### src/rtl/rr_arb_pkg.sv
// Shared types and helpers for the round-robin ring arbiter.
package rr_arb_pkg;

    typedef enum logic {
        IDLE  = 1'b0,
        GRANT = 1'b1
    } arb_state_t;

    // Widest requester vector the helpers are written for.
    localparam int MAX_REQ = 16;

    // Width of the hold counter used by the optional timeout.
    localparam int HOLD_W = 8;

    // Index width for an n-requester arbiter; never narrower than one bit.
    function automatic int idx_width(input int n);
        return (n > 1) ? $clog2(n) : 1;
    endfunction

    // Rotate an n-bit one-hot vector left by one, bit n-1 wrapping to bit 0.
    function automatic logic [MAX_REQ-1:0] rotl1(input logic [MAX_REQ-1:0] v, input int n);
        logic [MAX_REQ-1:0] r;
        r = '0;
        for (int i = 0; i < MAX_REQ; i++) begin
            if (i < n) begin
                r[(i + 1 == n) ? 0 : i + 1] = v[i];
            end
        end
        return r;
    endfunction

endpackage

### src/rtl/rr_ring_ptr.sv
// One-hot priority pointer: resets to requester 0 and, on advance,
// loads the released grant rotated left by one so its owner drops to
// lowest priority.
module rr_ring_ptr
    import rr_arb_pkg::*;
#(
    parameter int N = 4
) (
    input  logic         clk,
    input  logic         reset_n,
    input  logic         advance,
    input  logic [N-1:0] grant,
    output logic [N-1:0] ptr
);

    // Ring register: async reset to 1, rotate-load on release only.
    always_ff @(posedge clk or negedge reset_n) begin
        if (!reset_n) begin
            ptr <= N'(1);
        end else if (advance) begin
            ptr <= N'(rotl1(MAX_REQ'(grant), N));
        end
    end

endmodule

### src/rtl/rr_ring_arbiter.sv
// Round-robin arbiter with one-hot rotating priority and registered
// one-hot grant. Grant is held while the winner keeps requesting.
// Optional forced release after MAX_HOLD grant cycles is compiled in
// with the macro RR_RING_ARBITER_TIMEOUT_EN; without it timeout is 0.
module rr_ring_arbiter
    import rr_arb_pkg::*;
#(
    parameter  int N        = 4,
    parameter  int MAX_HOLD = 8,
    localparam int IDX_W    = idx_width(N)
) (
    input  logic             clk,
    input  logic             reset_n,
    input  logic [N-1:0]     req,
    output logic [N-1:0]     grant,
    output logic [IDX_W-1:0] grant_idx,
    output logic             busy,
    output logic             timeout
);

    arb_state_t       state;
    logic [N-1:0]     ptr;
    logic [IDX_W-1:0] ptr_pos;
    logic [N-1:0]     sel;
    logic [IDX_W-1:0] sel_idx;
    logic             found;
    logic             req_held;
    logic             force_rel;
    logic             release_now;

    function automatic int wrap_add(input int p, input int k);
        return (p + k >= N) ? p + k - N : p + k;
    endfunction

    // Binary position of the one-hot priority pointer.
    always_comb begin
        ptr_pos = '0;
        for (int i = 0; i < N; i++) begin
            if (ptr[i]) ptr_pos = IDX_W'(i);
        end
    end

    // First requester at or above the pointer, wrapping past N-1 to 0.
    always_comb begin
        sel     = '0;
        sel_idx = '0;
        found   = 1'b0;
        for (int k = 0; k < N; k++) begin
            if (!found && req[wrap_add(int'(ptr_pos), k)]) begin
                found                            = 1'b1;
                sel[wrap_add(int'(ptr_pos), k)]  = 1'b1;
                sel_idx                          = IDX_W'(wrap_add(int'(ptr_pos), k));
            end
        end
    end

    assign req_held = |(req & grant);

`ifdef RR_RING_ARBITER_TIMEOUT_EN
    logic [HOLD_W-1:0] hold_cnt;
    logic              timeout_q;

    assign force_rel = (state == GRANT) && (hold_cnt == HOLD_W'(MAX_HOLD - 1));
    assign timeout   = timeout_q;
`else
    assign force_rel = 1'b0;
    assign timeout   = 1'b0;
`endif

    assign release_now = (state == GRANT) && (force_rel || !req_held);

    rr_ring_ptr #(.N(N)) u_ptr (
        .clk     (clk),
        .reset_n (reset_n),
        .advance (release_now),
        .grant   (grant),
        .ptr     (ptr)
    );

    // Arbitration FSM with registered grant, index, busy and timeout.
    always_ff @(posedge clk or negedge reset_n) begin
        if (!reset_n) begin
            state     <= IDLE;
            grant     <= '0;
            grant_idx <= '0;
            busy      <= 1'b0;
`ifdef RR_RING_ARBITER_TIMEOUT_EN
            hold_cnt  <= '0;
            timeout_q <= 1'b0;
`endif
        end else begin
`ifdef RR_RING_ARBITER_TIMEOUT_EN
            timeout_q <= 1'b0;
`endif
            case (state)
                IDLE: begin
                    if (found) begin
                        grant     <= sel;
                        grant_idx <= sel_idx;
                        busy      <= 1'b1;
                        state     <= GRANT;
`ifdef RR_RING_ARBITER_TIMEOUT_EN
                        hold_cnt  <= '0;
`endif
                    end
                end
                GRANT: begin
                    if (release_now) begin
                        grant     <= '0;
                        grant_idx <= '0;
                        busy      <= 1'b0;
                        state     <= IDLE;
`ifdef RR_RING_ARBITER_TIMEOUT_EN
                        timeout_q <= force_rel;
`endif
                    end else begin
`ifdef RR_RING_ARBITER_TIMEOUT_EN
                        hold_cnt  <= hold_cnt + 1'b1;
`endif
                    end
                end
                default: state <= IDLE;
            endcase
        end
    end

endmodule

### config.mk
export PLATFORM = asap7
export DESIGN_NAME = rr_ring_arbiter
export DESIGN_NICKNAME = d
export VERILOG_FILES = /design/src/rtl/rr_arb_pkg.sv /design/src/rtl/rr_ring_ptr.sv /design/src/rtl/rr_ring_arbiter.sv
export SDC_FILE = /design/constraint.sdc
export NUM_CORES = 1
export LEC_CHECK = 0
export BUFFER_PORTS_ARGS = -buffer_cell BUFx2_ASAP7_75t_R
export CAP_MARGIN = 10
export CORE_MARGIN = 1
export CORE_UTILIZATION = 61
export CORNER = BC
export DETAILED_ROUTE_END_ITERATION = 7
export HOLD_SLACK_MARGIN = 3.0
export PLACE_DENSITY = 0.85
export SYNTH_ARGS = -nofsm -noshare
export SYNTH_HDL_FRONTEND = slang
export SYNTH_SLANG_ARGS = --single-unit
### constraint.sdc
# times in ps, capacitances in fF
create_clock -name clk -period 380 [get_ports clk]
set_input_delay 38 -clock clk [delete_from_list [all_inputs] [get_ports clk]]
set_output_delay 38 -clock clk [all_outputs]
set_load 1 [all_outputs]
### asap7_excerpts/config.mk
# From asap7/config.mk (excerpt)
# A value set with ?= is a default, which the design's own settings replace.
export DONT_USE_CELLS          = *x1p*_ASAP7* *xp*_ASAP7*
export DONT_USE_CELLS          += SDF* ICG*
export IO_PLACER_H             ?= M4
export IO_PLACER_V             ?= M5
export PLACE_DENSITY ?= 0.60
export MIN_ROUTING_LAYER       ?= M2
export MIN_CLK_ROUTING_LAYER   ?= M4
export MAX_ROUTING_LAYER       ?= M7
### asap7_excerpts/tech.lef
# From asap7/lef/asap7_tech_1x_201209.lef (excerpt)
LAYER M2
  TYPE ROUTING ;
  DIRECTION HORIZONTAL ;
  WIDTH 0.018 ;
  PITCH 0.045 0.036 ;
END M2
LAYER M3
  TYPE ROUTING ;
  DIRECTION VERTICAL ;
  PITCH 0.036 ;
  WIDTH 0.018 ;
END M3
LAYER M4
  TYPE ROUTING ;
  DIRECTION HORIZONTAL ;
  PITCH 0.048 ;
  WIDTH 0.024 ;
END M4
LAYER M5
  TYPE ROUTING ;
  DIRECTION VERTICAL ;
  PITCH 0.048 ;
  WIDTH 0.024 ;
END M5
LAYER M6
  TYPE ROUTING ;
  DIRECTION HORIZONTAL ;
  PITCH 0.064 ;
  WIDTH 0.032 ;
END M6
LAYER M7
  TYPE ROUTING ;
  DIRECTION VERTICAL ;
  PITCH 0.064 ;
  WIDTH 0.032 ;
  TYPE ROUTING ;
  DIRECTION VERTICAL ;
END M7
# From asap7/lef/asap7sc7p5t_28_R_1x_220121a.lef (excerpt)
SITE asap7sc7p5t
  CLASS CORE ;
  SIZE 0.054 BY 0.270 ;
END asap7sc7p5t
### asap7_excerpts/setRC.tcl
# From asap7/setRC.tcl (excerpt)
# Resistance in kohm and capacitance in fF, per um of wire. Final timing uses extracted values instead.
set_layer_rc -layer M2 -resistance 4.62311E-02 -capacitance 1.84542E-01
set_layer_rc -layer M3 -resistance 3.63251E-02 -capacitance 1.53955E-01
set_layer_rc -layer M4 -resistance 2.03083E-02 -capacitance 1.89434E-01
set_layer_rc -layer M5 -resistance 1.93005E-02 -capacitance 1.71593E-01
set_layer_rc -layer M6 -resistance 1.18619E-02 -capacitance 1.76146E-01
set_layer_rc -layer M7 -resistance 1.25311E-02 -capacitance 1.47030E-01
set_wire_rc -signal -resistance 3.23151E-02 -capacitance 1.73323E-01
set_wire_rc -clock -resistance 5.13971E-02 -capacitance 1.44549E-01
### asap7_excerpts/cells.lib
/* An excerpt, not the whole library; the values are those that the flow read. It holds, for a
   selection of cell families, the type with the most total area after synthesis of the first run.
   Some cells of the worst setup path after synthesis of the first run are included. Delay tables
   are given for some arcs of that path, cut to the rows and columns near its slews and loads. Of an
   arc's conditions, only those that set its delay on the path are kept. Further tables are
   examples, with their first few index points only. Units and nominal conditions, the same in each
   file, are given once. Everything else is left out. */
/* asap7/lib/NLDM/asap7sc7p5t_AO_RVT_FF_nldm_211120.lib.gz */
library (asap7sc7p5t_AO_RVT_FF_nldm_211120) {
  delay_model : table_lookup;
  capacitive_load_unit (1,ff);
  leakage_power_unit : "1pW";
  time_unit : "1ps";
  voltage_unit : "1V";
  nom_temperature : 0;
  nom_voltage : 0.77;
  operating_conditions (PVT_0P77V_0C) {
    process : 1;
    temperature : 0;
    voltage : 0.77;
  }
  lu_table_template (delay_template_7x7_x1) {
    variable_1 : input_net_transition;
    variable_2 : total_output_net_capacitance;
  }
  cell (AO21x1_ASAP7_75t_R) {
    area : 0.08748;
    leakage_power () {
      value : 82.0151;
    }
    pin (Y) {
      direction : output;
      function : "(A1 * A2) + (B)";
      max_capacitance : 46.08;
      timing () {
        related_pin : "A2";
        timing_sense : positive_unate;
        timing_type : combinational;
        cell_rise (delay_template_7x7_x1) {
          index_1 ("10, 20");
          index_2 ("0.72, 1.44, 2.88");
          values ( \
            "13.773, 16.0403, 20.1113", \
            "15.9433, 18.2661, 22.3658" \
          );
        }
      }
      timing () {
        related_pin : "B";
        timing_sense : positive_unate;
        timing_type : combinational;
        when : "(!A1 * A2)";
        cell_rise (delay_template_7x7_x1) {
          index_1 ("10, 20, 40");
          index_2 ("0.72, 1.44, 2.88");
          values ( \
            "11.8318, 13.9384, 17.8686", \
            "13.9533, 16.1035, 20.0729", \
            "16.7949, 18.9545, 22.9151" \
          );
        }
      }
    }
    pin (A1) {
      direction : input;
      capacitance : 0.620008;
    }
    pin (A2) {
      direction : input;
      capacitance : 0.634173;
    }
    pin (B) {
      direction : input;
      capacitance : 0.634463;
    }
  }
}
/* asap7/lib/NLDM/asap7sc7p5t_INVBUF_RVT_FF_nldm_220122.lib.gz */
library (asap7sc7p5t_INVBUF_RVT_FF_nldm_211120) {
  lu_table_template (delay_template_7x7_x1) {
    variable_1 : input_net_transition;
    variable_2 : total_output_net_capacitance;
  }
  cell (BUFx3_ASAP7_75t_R) {
    area : 0.08748;
    pin (Y) {
      direction : output;
      function : "A";
      max_capacitance : 92.16;
      timing () {
        related_pin : "A";
        timing_sense : positive_unate;
        timing_type : combinational;
        cell_rise (delay_template_7x7_x1) {
          index_1 ("40, 80, 160");
          index_2 ("5.76, 11.52, 23.04");
          values ( \
            "24.0605, 29.4169, 39.6587", \
            "28.8689, 34.2457, 44.549", \
            "35.0564, 40.4207, 50.6544" \
          );
        }
      }
    }
    pin (A) {
      direction : input;
      capacitance : 0.693513;
    }
  }
}
/* asap7/lib/NLDM/asap7sc7p5t_OA_RVT_FF_nldm_211120.lib.gz */
library (asap7sc7p5t_OA_RVT_FF_nldm_211120) {
  lu_table_template (delay_template_7x7_x1) {
    variable_1 : input_net_transition;
    variable_2 : total_output_net_capacitance;
  }
  power_lut_template (power_template_7x7_x1) {
    variable_1 : input_transition_time;
    variable_2 : total_output_net_capacitance;
  }
  cell (OA21x2_ASAP7_75t_R) {
    area : 0.10206;
    leakage_power () {
      value : 118.393;
    }
    pin (Y) {
      direction : output;
      function : "(A1 * B) + (A2 * B)";
      max_capacitance : 92.16;
      timing () {
        related_pin : "A1";
        timing_sense : positive_unate;
        timing_type : combinational;
        cell_rise (delay_template_7x7_x1) {
          index_1 ("10, 20");
          index_2 ("1.44, 2.88");
          values ( \
            "17.2546, 19.8084", \
            "20.0816, 22.6091" \
          );
        }
      }
      internal_power () {
        related_pin : "B";
        when : "(!A1 * A2)";
        rise_power (power_template_7x7_x1) {
          index_1 ("5, 10, 20");
          index_2 ("1.44, 2.88, 5.76");
          values ( \
            "0.2211, 0.231332, 0.242734", \
            "0.215092, 0.224645, 0.236653", \
            "0.210249, 0.217085, 0.221296" \
          );
        }
      }
    }
    pin (A1) {
      direction : input;
      capacitance : 0.618357;
    }
    pin (A2) {
      direction : input;
      capacitance : 0.64849;
    }
    pin (B) {
      direction : input;
      capacitance : 0.636321;
    }
  }
}
/* asap7/lib/NLDM/asap7sc7p5t_SIMPLE_RVT_FF_nldm_211120.lib.gz */
library (asap7sc7p5t_SIMPLE_RVT_FF_nldm_250407) {
  lu_table_template (delay_template_7x7) {
    variable_1 : input_net_transition;
    variable_2 : total_output_net_capacitance;
  }
  cell (AND5x1_ASAP7_75t_R) {
    area : 0.11664;
    pin (Y) {
      direction : output;
      function : "(A * B * C * D * E)";
      max_capacitance : 368.64;
      timing () {
        related_pin : "D";
        timing_sense : positive_unate;
        timing_type : combinational;
        cell_rise (delay_template_7x7) {
          index_1 ("10, 20");
          index_2 ("5.76, 11.52, 23.04");
          values ( \
            "43.6827, 59.6158, 90.0994", \
            "45.0067, 60.9195, 91.405" \
          );
        }
      }
    }
    pin (A) {
      direction : input;
      capacitance : 0.565781;
    }
    pin (B) {
      direction : input;
      capacitance : 0.521039;
    }
    pin (C) {
      direction : input;
      capacitance : 0.519626;
    }
    pin (D) {
      direction : input;
      capacitance : 0.519304;
    }
    pin (E) {
      direction : input;
      capacitance : 0.560405;
    }
  }
  cell (NAND2x1_ASAP7_75t_R) {
    area : 0.08748;
    cell_leakage_power : 73.0228;
    leakage_power () {
      value : 73.0228;
    }
    pin (Y) {
      direction : output;
      function : "(!A) + (!B)";
      max_capacitance : 46.08;
    }
    pin (A) {
      direction : input;
      capacitance : 1.07898;
    }
    pin (B) {
      direction : input;
      capacitance : 1.08055;
    }
  }
}
/* asap7/lib/NLDM/asap7sc7p5t_SEQ_RVT_FF_nldm_220123.lib */
library (asap7sc7p5t_SEQ_RVT_FF_nldm_220123) {
  lu_table_template (delay_template_7x7) {
    variable_1 : input_net_transition;
    variable_2 : total_output_net_capacitance;
  }
  power_lut_template (passive_power_template_7x1) {
    variable_1 : input_transition_time;
  }
  cell (DFFASRHQNx1_ASAP7_75t_R) {
    area : 0.37908;
    leakage_power () {
      value : 190.671;
    }
    pin (QN) {
      direction : output;
      function : "IQN";
      max_capacitance : 46.08;
      timing () {
        related_pin : "CLK";
        timing_sense : non_unate;
        timing_type : rising_edge;
        cell_rise (delay_template_7x7) {
          index_1 ("5, 10");
          index_2 ("1.44, 2.88, 5.76");
          values ( \
            "40.4758, 46.3054, 55.9834", \
            "42.001, 47.8334, 57.5094" \
          );
        }
      }
    }
    pin (CLK) {
      direction : input;
      capacitance : 0.503152;
      internal_power () {
        when : "(!D * !RESETN * !SETN * !QN)";
        rise_power (passive_power_template_7x1) {
          index_1 ("5, 10");
          values ( \
            "0.3345, 0.32966" \
          );
        }
      }
    }
    pin (D) {
      direction : input;
      capacitance : 0.623429;
    }
    pin (RESETN) {
      direction : input;
      capacitance : 0.802909;
    }
    pin (SETN) {
      direction : input;
      capacitance : 1.16446;
    }
    ff (IQN,IQNN) {
      clear : "!SETN";
      clocked_on : "CLK";
      next_state : "!D";
      preset : "!RESETN";
    }
  }
}
Cells and area after synthesis of the first run, for the excerpt's cell types
- instances and area (cell type ; number ; total area (um2)):
    DFFASRHQNx1 ; 11 ; 4.170
    OA21x2 ; 9 ; 0.919
    AO21x1 ; 10 ; 0.875
    NAND2x1 ; 9 ; 0.787
    BUFx3 ; 5 ; 0.437
    AND5x1 ; 1 ; 0.117
    types not in the excerpt (24) ; 71 ; 6.371
    total ; 116 ; 13.676

Cell delays on the worst setup path before layout of the first run
No wires, ideal clock.
- kind: register -> register
- launch clock arrival: 0.0 ps
- arc by arc (cell type ; arc ; edges ; input transition (ps) ; load (fF) ; cell delay (ps)):
    DFFASRHQNx1 ; CLK to QN ; rise to rise ; 0.0 ; 5.59 ; 53.9
    BUFx3 ; A to Y ; rise to rise ; 42.9 ; 7.43 ; 26.0
    AND5x1 ; D to Y ; rise to rise ; 18.7 ; 0.65 ; 30.7
    AND3x1 ; C to Y ; rise to rise ; 11.9 ; 1.25 ; 20.0
    AO21x1 ; B to Y ; rise to rise ; 12.5 ; 1.78 ; 15.4
    AO21x1 ; A2 to Y ; rise to rise ; 13.8 ; 1.22 ; 16.2
    OA21x2 ; A1 to Y ; rise to rise ; 10.8 ; 0.62 ; 16.0
- data arrival time: 178.2 ps
- required time: 365.4 ps
- setup slack: 187.2 ps

==> run_results.csv, run 1 <==
group,metric,value,unit
timing,tightest_slew,92.6,ps
worst_setup_path,cp_top_family,"flip-flops",
synth,synth_most_common_cell,"INVx1",
worst_setup_path,crit_end,"grant[3]",
timing,finalSetupTns,0,ps
timing,finClkSkew,1.77,ps
cts,cts_tree,"done",
global_routing,grt_pass1_vias,1023,
finish,area_delta_synth_final,13.9,%
worst_setup_path,startpoint,"u_ptr.ptr[3]",
synth,ys_warn_count,1,
global_routing,grt_max_degree,15,
route,ant_nets,0,
worst_setup_path,critPathArrivalTime,251,ps
timing,max_freq,4450,MHz
synth,async_reset_ff_frac,1.00,
pwr,power_switching_share,0.443,
route,route.m3.wl,139,um
finish,instances_no_fill,168,
floorplan,row_count,17,
route,dr_wl_m4,32,um
floorplan,initial_core_util,0.634,
synth,synthesis.area,13.7,sq um
route,drt_iter0_markers,56,
job,max_cap_viol_count,0,
route,dr.max_layer_used,"M5",
finish,drive_gt1_frac,0.351,
floorplan,pin_count,14,
pwr,seq_power_share,0.306,
place,dp.cells,164,
global_routing,grt_pass1_wl,442,um
synth,synth_area_leaders,"DFFASRHQNx1, OA21x2, AO21x1",
synth,synth_commonest_cells,"INVx1, DFFASRHQNx1, AO21x1",
floorplan,die_w,6.73,um
synth,yosys.area.top_type_share,0.305,
timing,finalCritPeriodShare,0.592,
floorplan,fp.dieArea,45.3,sq um
worst_setup_path,rr_startpoint,"u_ptr.ptr[3]",
global_routing,grt-ovfl-total,0,
synth,syn-instance-count,116,
timing,slew_violations,0,
cts,clock_latency,30,ps
place,place_ws,160,ps
timing,period_needed,225,ps
pwr,clkPwrFrac,0.079,
floorplan,core_area,21.6,sq um
cts,clkSinkCount,11,
timing,setup_viol,0,
timing,hold_violations,0,
worst_setup_path,end_kind,"flop",
pwr,totalPowerFinal,367,uW
pwr,power.switching,163,uW
cts,cts.path.max_buffers,2,
worst_setup_path,reg2reg_depth,6,
synth,synth-seq-cells,11,
global_routing,grt_usage,0.0796,
worst_setup_path,start_kind,"flop",
cts,clk_pin_slew,16,ps
synth,synth_cell_types,30,
route,dr_total_vias,1103,
finish,fillers,122,
cts,clock-root-buffer,"BUFx2",
finish,insertedDiodeCount,0,
synth,synth.avg_cell_area,0.118,sq um
timing,grt_setup_unrepaired,"false",
cts,numCtsBuffers,3,
pwr,ir_drop,7.24,mV
cts,postCtsHoldBufs,0,
worst_setup_path,rr_endpoint,"grant[3]",
worst_setup_path,crit_required,406,ps
worst_setup_path,cp.depth,6,
synth,synth_top_cell_by_area,"DFFASRHQNx1",
route,first_pass_iters,4,
cts,postCtsSetupBuffers,0,
worst_setup_path,crit_buf_inv,1,
worst_setup_path,reg2reg_slack,155,ps
place,finalWeightedCongestion,0.521,
timing,slew_headroom,0.711,
route,m2Wirelength,92,um
pwr,pwr-share-comb,0.615,
worst_hold_path,hold_path_class,"in -> async",
finish,nets,141,
worst_setup_path,worst_path_largest_cell_delay,80,ps
timing,setup_slack,155,ps
route,drc,0,
synth,seq_area_frac_synth,0.305,
synth,synthFlopType,"DFFASRHQNx1",
worst_setup_path,path_cells,"INVx4 -> OR3x1 -> OA211x2 -> AND3x2 -> AO221x1 -> AO32x1",
pwr,p_int,205,uW
route,wirelength,273,um
floorplan,die_y,6.73,um
route,post_drt_wl_per_cell,1.63,um
cts,cts_resized,0,
place,portBuffers,12,
pwr,power_leakage,0.00782,uW
run_status,status,"complete, no violations",
worst_setup_path,crit_fanout,14,
place,dp_hpwl,217,um
cts,cts-htree-levels,1,
pwr,power_density,23600,nW/um^2
worst_setup_path,slowest_stage,"DFFASRHQNx1",
route,vias_per_cell,6.57,
worst_setup_path,path_class,"reg -> reg",
==> per-layer routing <==
metal / vias up / GRT usage
M1: 430 / -
M2: 589 / 0.171
M3: 76 / 0.163
M4: 8 / 0.0175
M5: 0 / 0.0358
M6: 0 / 0
M7: - / 0
==> worst min path at each step <==
stage | startpoint | end | slack, ps | depth (start not counted)
6_report | reset_n | grant[2] | 7 | 1
5_1_grt | reset_n | grant[2] | 8 | 1
4_1_cts | reset_n | grant[2] | 7 | 1
3_5_place_dp | busy | busy | 39 | 1
3_3_place_gp | busy | busy | 38 | 1
2_1_floorplan | reset_n | busy | 21 | 0
==> cell usage in the layout (no fill, tap or decap), types with 3 or more instances in the layout <==
cell / count
BUFx2: 16
INVx1: 12
DFFASRHQNx1: 11
TIEHIx1: 11
AO21x1: 10
NAND2x1: 9
OA21x2: 9
AND2x2: 8
OR3x1: 6
INVx2: 4
OA211x2: 4
AO221x1: 4
NOR2x1: 4
OR4x1: 3
OR2x2: 3
AO32x1: 3
OAI21x1: 3
==> logic make-up after synthesis <==
kind of cell / after synthesis / share of synthesized area
AOI/OAI and AO/OA: 38 / 0.309
other: 2 / 0.00640
DFF: 11 / 0.305
and+or+nand+nor: 40 / 0.267
buffers and inverters: 25 / 0.113
==> state kept, by name, indices dropped and copies added (netlist names) <==
name and count:
busy 1, u_ptr.ptr 3, grant_idx 2, state 1
grant 4
==> power by group through the flow <==
stage                     logic [uW]  clock network [uW]  registers, uW
final                            226                29.0            112
after floorplan                  220                   0           92.7
after CTS                        224                29.2            112
after detailed placement         224                   0            113
after global placement           222                   0            113
after global routing             235                30.2            114
==> through the flow <==
| step | util | area (sq um) | hold WS (ps) |
|---|---|---|---|
| CTS | 0.722 | 15.6 | 7.36 |
| floorplan | - | 14.1 | 21.1 |
| finish | 0.722 | 15.6 | 6.92 |
| global route | 0.722 | 15.6 | 7.79 |
| detailed placement | 0.709 | 15.3 | 38.5 |
| global placement | 0.709 | 15.3 | 38.1 |
==> worst reg2reg max path, delay by kind of cell, from the launching register on <==
family / cells / stage delay [ps]
AOI/OAI and AO/OA: 3 / 75
buffers and inverters: 1 / 20
DFF: 1 / 80
and+or+nand+nor: 2 / 45
==> layout make-up <==
class | count | area, sq um | area share
Timing Repair Buffer | 12 | 0.875 | 0.0562
Clock buffer | 4 | 0.292 | 0.0187
Tie cell | 12 | 0.525 | 0.0337
Inverter | 17 | 0.846 | 0.0543
Sequential cell | 11 | 4.17 | 0.268
Tap cell | 34 | 0.991 | 0.0637
Multi-Input combinational cell | 78 | 7.87 | 0.506
(Power assumes the default switching activity.)
==> run 2: changes to the inputs <==
Settings changed: ABC_AREA from default to 1, CORE_UTILIZATION 61 to 58, PLACE_DENSITY 0.85 to 0.8.
Clock period 380 ps to 207 ps, I/O delays scaled along.
==> run_results.csv, run 2 <==
group,metric,value,unit
run_status,status,"finished with violations",
run_status,violations,"negative setup slack",
floorplan,row_count,19,
synth,synth_top_cell_by_area,"DFFASRHQNx1",
route,route.m3.wl,169,um
synth,synthFlopType,"DFFASRHQNx1",
finish,multi_input_area,11.5,sq um
timing,tightest_slew,57.0,ps
route,drc,0,
cts,clock_latency,30,ps
timing,setup_slack,-11.3,ps
route,drt_iter0_markers,22,
finish,largest_register_ffs,4,
route,m2Wirelength,123,um
synth,ys_warn_count,1,
cts,clock-root-buffer,"BUFx2",
cts,cts_tree,"done",
route,vias_per_cell,5.84,
place,dp_hpwl,284,um
synth,synth-xor-area-share,0,
route,wirelength,338,um
global_routing,grt-ovfl-total,0,
synth,synth-seq-cells,11,
timing,hold_violations,0,
timing,finalCritPeriodShare,1.05,
floorplan,initial_core_util,0.616,
floorplan,die_y,7.37,um
worst_setup_path,reg2reg_depth,11,
worst_setup_path,crit_fanout,8,
route,first_pass_iters,3,
finish,area_delta_synth_final,34.1,%
synth,synth-compound-area-share,0.220,
synth,synth_comb_area_leader,"simple AND/OR/NAND/NOR gates",
worst_hold_path,hold_path_class,"in -> async",
synth,synth_commonest_cells,"NAND2x1, NOR2x1, INVx1",
place,finalWeightedCongestion,0.515,
finish,drive_gt1_frac,0.330,
synth,syn-instance-count,146,
synth,yosys.area_share.simple,0.442,
place,portBuffers,12,
synth,synth_cell_types,25,
worst_setup_path,rr_startpoint,"u_ptr.ptr[3]",
timing,finClkSkew,1.83,ps
synth,yosys.area.top_type_share,0.249,
cts,cts-htree-levels,1,
timing,max_freq,4580,MHz
cts,numCtsBuffers,3,
route,dr_total_vias,1389,
finish,fillers,130,
finish,nets,207,
synth,synth_area_leaders,"DFFASRHQNx1, NAND2x1, NOR2x1",
timing,slew_headroom,0.822,
cts,cts.path.max_buffers,2,
synth,synth_adder_area_share,0,
timing,grt_setup_unrepaired,"true",
job,max_cap_viol_count,0,
worst_setup_path,path_class,"reg -> reg",
floorplan,core_area,27.1,sq um
synth,synthesis.area,16.7,sq um
worst_setup_path,critPathArrivalTime,234,ps
cts,cts_resized,0,
synth,synth.avg_cell_area,0.115,sq um
timing,slew_violations,0,
worst_setup_path,rr_endpoint,"grant[3]",
route,post_drt_wl_per_cell,1.42,um
route,dr_wl_m4,29,um
synth,seq_area_frac_synth,0.249,
global_routing,grt_pass1_wl,579,um
floorplan,fp.dieArea,54.3,sq um
cts,clk_pin_slew,15,ps
synth,async_reset_ff_frac,1.00,
timing,period_needed,218,ps
worst_setup_path,end_kind,"flop",
route,ant_nets,0,
finish,insertedDiodeCount,0,
finish,regMostFlops,"grant",
worst_setup_path,crit_required,223,ps
finish,reg.largest.list,"grant x4, u_ptr.ptr x3, grant_idx x2",
place,place_ws,-10.6,ps
finish,register_area,4.17,sq um
global_routing,grt_max_degree,12,
timing,setup_viol,6,
global_routing,grt_usage,0.0876,
worst_setup_path,start_kind,"flop",
global_routing,grt_pass1_vias,1323,
cts,clkSinkCount,11,
worst_setup_path,reg2reg_slack,-11,ps
floorplan,pin_count,14,
finish,final_cell_mix,"NAND2x1, BUFx3, NOR2x1, BUFx2, INVx1",
floorplan,die_w,7.37,um
-- run 2: cell count changes after synthesis, moves of 6 or more --
cell | previous run | this run
NOR2x1 | 4 | 29
NAND2x1 | 9 | 29
OAI21x1 | 3 | 16
OA21x2 | 9 | 0
INVx1 | 12 | 18
NOR3x1 | 0 | 6
-- run 2: how the worst max path moves through the flow --
stage / from / to / slack [ps] / cells past startpoint
finish: u_ptr.ptr[3] / grant[3] / -11 / 11
global route: u_ptr.ptr[3] / grant[3] / -19 / 11
CTS: u_ptr.ptr[3] / grant[2] / -10 / 11
detailed placement: u_ptr.ptr[3] / grant[1] / -11 / 11
global placement: u_ptr.ptr[3] / grant[2] / -7 / 11
floorplan: u_ptr.ptr[3] / grant[2] / -9 / 11
-- run 2: per-stage QoR --
step                      utilization  hold WS, ps  instance area (sq um)  TNS, ps  std cells
after detailed placement        0.798         25.4                   21.7    -50.8        228
after global placement          0.798         25.4                   21.7    -29.9        228
after global routing            0.826         14.4                   22.4     -109        238
final                           0.826         13.9                   22.4    -56.5        238
after CTS                       0.826         12.6                   22.4    -49.8        238
after floorplan                     -         3.80                   17.6    -43.5        156
-- run 2: layer usage --
layer / GRT usage / part of all wire / vias to the layer above
M1: - / - / 554
M2: 0.202 / 0.36 / 744
M3: 0.175 / 0.50 / 77
M4: 0.0223 / 0.086 / 14
M5: 0.0269 / 0.044 / 0
M6: 0 / 0 / 0
M7: 0 / 0 / -
-- run 2: timing repair --
action                                  in CTS  in global routing
setup buffers                                3                  0
pin swaps                                    5                  1
hold buffers                                 2                  0
endpoints found under the setup margin       6                  8
endpoints found under the hold margin       11                  0
cloned                                       1                  0
-- run 2: area by class of cell --
cell class | count | area share
sequential | 11 | 0.186
tie | 12 | 0.0234
multi-input combinational | 108 | 0.512
inverter | 20 | 0.0429
tap | 38 | 0.0494
timing repair buffer | 45 | 0.174
clock buffer | 4 | 0.0130
-- run 2: cell families (layout without fill, tap and decap cells) --
| kind of cell | after synthesis | count (layout) |
|---|---|---|
| buffers and inverters | 25 | 69 |
| and+or+nand+nor | 75 | 75 |
| DFF | 11 | 11 |
| AOI/OAI and AO/OA | 33 | 33 |
| other | 2 | 12 |
-- run 2: critical path, stage by stage (launching register included) --
cell and delay (ps):
DFFASRHQNx1 43, BUFx6f 18, INVx5 5, AOI21x1 19, NOR2x1 23, NOR2x1 14
NOR2x1 14, NAND2x1 10, NAND2x1 16, AND2x4 21, NAND2x1 9, NAND2x1 10
Power of run 2 is left out: the tool's default activity adds up to more than one toggle a clock period on the data nets, which glitch-free logic cannot reach.
==> run 3: changes to the inputs <==
Settings changed: CORE_UTILIZATION 58 to 53, PLACE_DENSITY 0.8 to 0.78.
Clock period 207 ps to 193 ps, I/O delays scaled along.
==> run_results.csv, run 3 (synthesized netlist as in run 2, its figures left out) <==
group,metric,value,unit
timing,hold_violations,0,
timing,setup_slack,-18.9,ps
finish,final_common_cell,"BUFx3",
floorplan,die_y,7.62,um
finish,regMostFlops,"grant",
worst_setup_path,crit_required,209,ps
finish,fillers,157,
route,first_pass_iters,2,
route,drt_iter0_markers,11,
global_routing,use_m3,0.173,
floorplan,core_area,30.0,sq um
cts,clock-root-buffer,"BUFx2",
finish,area_delta_synth_final,39.0,%
finish,nets,210,
job,max_cap_viol_count,0,
timing,slew_violations,0,
worst_setup_path,path_class,"reg -> reg",
floorplan,die_w,7.62,um
finish,insertedDiodeCount,0,
timing,grt_setup_unrepaired,"true",
global_routing,grtUsagem4,0.0247,
global_routing,m2_usage,0.171,
worst_setup_path,crit_fanout,8,
worst_setup_path,end_kind,"flop",
finish,multi_input_area,11.8,sq um
route,ant_nets,0,
route,wirelength,343,um
timing,finalCritPeriodShare,1.10,
global_routing,grt-busiest-layer,"M3",
route,drc,0,
global_routing,grt_usage,0.0791,
floorplan,row_count,20,
route,dr_total_vias,1382,
global_routing,grt_max_degree,12,
cts,cts.path.max_buffers,2,
finish,drive_gt1_frac,0.369,
place,dp.cells,233,
floorplan,fp.dieArea,58.0,sq um
place,portBuffers,12,
route,post_drt_wl_per_cell,1.41,um
worst_setup_path,path_cells,"BUFx6f -> INVx5 -> AOI21x1 -> BUFx6f -> NOR2x1 -> NOR2x1 -> NAND2x1 -> NAND2x1 -> NOR2x1 -> AND2x2 -> OAI21x1 -> NAND2x1",
worst_hold_path,hold_path_class,"in -> async",
run_status,status,"finished with violations",
floorplan,pin_count,14,
timing,max_freq,4720,MHz
worst_setup_path,start_kind,"flop",
finish,largest_register_ffs,4,
cts,clock_latency,29,ps
route,vias_per_cell,5.69,
timing,period_needed,212,ps
place,dp_hpwl,297,um
run_status,violations,"negative setup slack",
timing,finalSetupTns,-138,ps
worst_setup_path,crit_buf_inv,3,
worst_setup_path,worst_path_largest_cell_delay,43,ps
timing,tightest_slew,55.3,ps
place,post_dp_cell_area,22.1,sq um
cts,cts_tree,"done",
cts,cts-htree-levels,1,
worst_setup_path,slowest_stage,"DFFASRHQNx1",
floorplan,initial_core_util,0.557,
global_routing,grt-ovfl-total,0,
timing,slew_headroom,0.827,
global_routing,grt_pass1_wl,597,um
timing,setup_viol,8,
worst_setup_path,reg2reg_slack,-19,ps
cts,clk_pin_slew,14,ps
global_routing,grt_pass1_vias,1370,
timing,finClkSkew,1.73,ps
finish,instances_no_fill,243,
cts,clkSinkCount,11,
cts,numCtsBuffers,3,
place,finalWeightedCongestion,0.485,
worst_setup_path,critPathArrivalTime,228,ps
finish,reg.largest.list,"grant x4, u_ptr.ptr x3, grant_idx x2",
worst_setup_path,cp_top_family,"simple AND/OR/NAND/NOR gates",
finish,finish.instance_area,23.2,sq um
finish,final_cell_mix,"BUFx3, NAND2x1, NOR2x1, BUFx2",
finish,register_area,4.17,sq um
==> run 3: worst register-to-register path, stage delays in order (launching register included) <==
cell and delay [ps]:
DFFASRHQNx1 43, BUFx6f 18, INVx5 6, AOI21x1 7, BUFx6f 18, NOR2x1 16, NOR2x1 11, NAND2x1 17
NAND2x1 13, NOR2x1 13, AND2x2 17, OAI21x1 7, NAND2x1 11
==> run 3: per-layer routing <==
metal	routed length [um]	up-vias
M5	7	0
M3	187	78
M1	-	560
M2	115	730
M4	32	14
M7	0	-
M6	0	0
==> run 3: repair_timing <==
| item | 4_1_cts | 5_1_grt |
|---|---|---|
| hold buffers | 2 | 0 |
| pin swaps | 9 | 5 |
| hold endpoints to repair | 11 | 0 |
| setup buffers | 4 | 0 |
| gates resized for setup | 7 | 0 |
| setup endpoints to repair | 8 | 8 |
==> run 3: per-stage QoR <==
stage | hold slack, ps | worst slack (ps) | util
floorplan | 2.40 | -23.1 | -
global placement | 24.1 | -14.2 | 0.735
detailed placement | 24.0 | -16.8 | 0.735
CTS | 11.6 | -17.9 | 0.774
global route | 10.7 | -26.5 | 0.774
finish | 11.5 | -18.9 | 0.774
==> run 3: worst paths after layout <==
check,cells after the start,from,endpoint
min in group clk,6,req[2],grant[2]
worst min register to register,2,busy,busy
max in group asynchronous,3,reset_n,grant[2]
worst max-delay path,12,u_ptr.ptr[3],grant[3]
worst min-delay path,3,reset_n,state
worst max register to register,12,u_ptr.ptr[3],grant[3]
==> run 3: cell type report <==
cell class,count,share of cell area
clock buffers,4,0.0125
inverters,20,0.0420
multi-input cells,108,0.506
flip-flops and latches,11,0.179
well taps,40,0.0502
tie cells,12,0.0226
repair buffers,48,0.187
Power of run 3 is left out for the same reason.
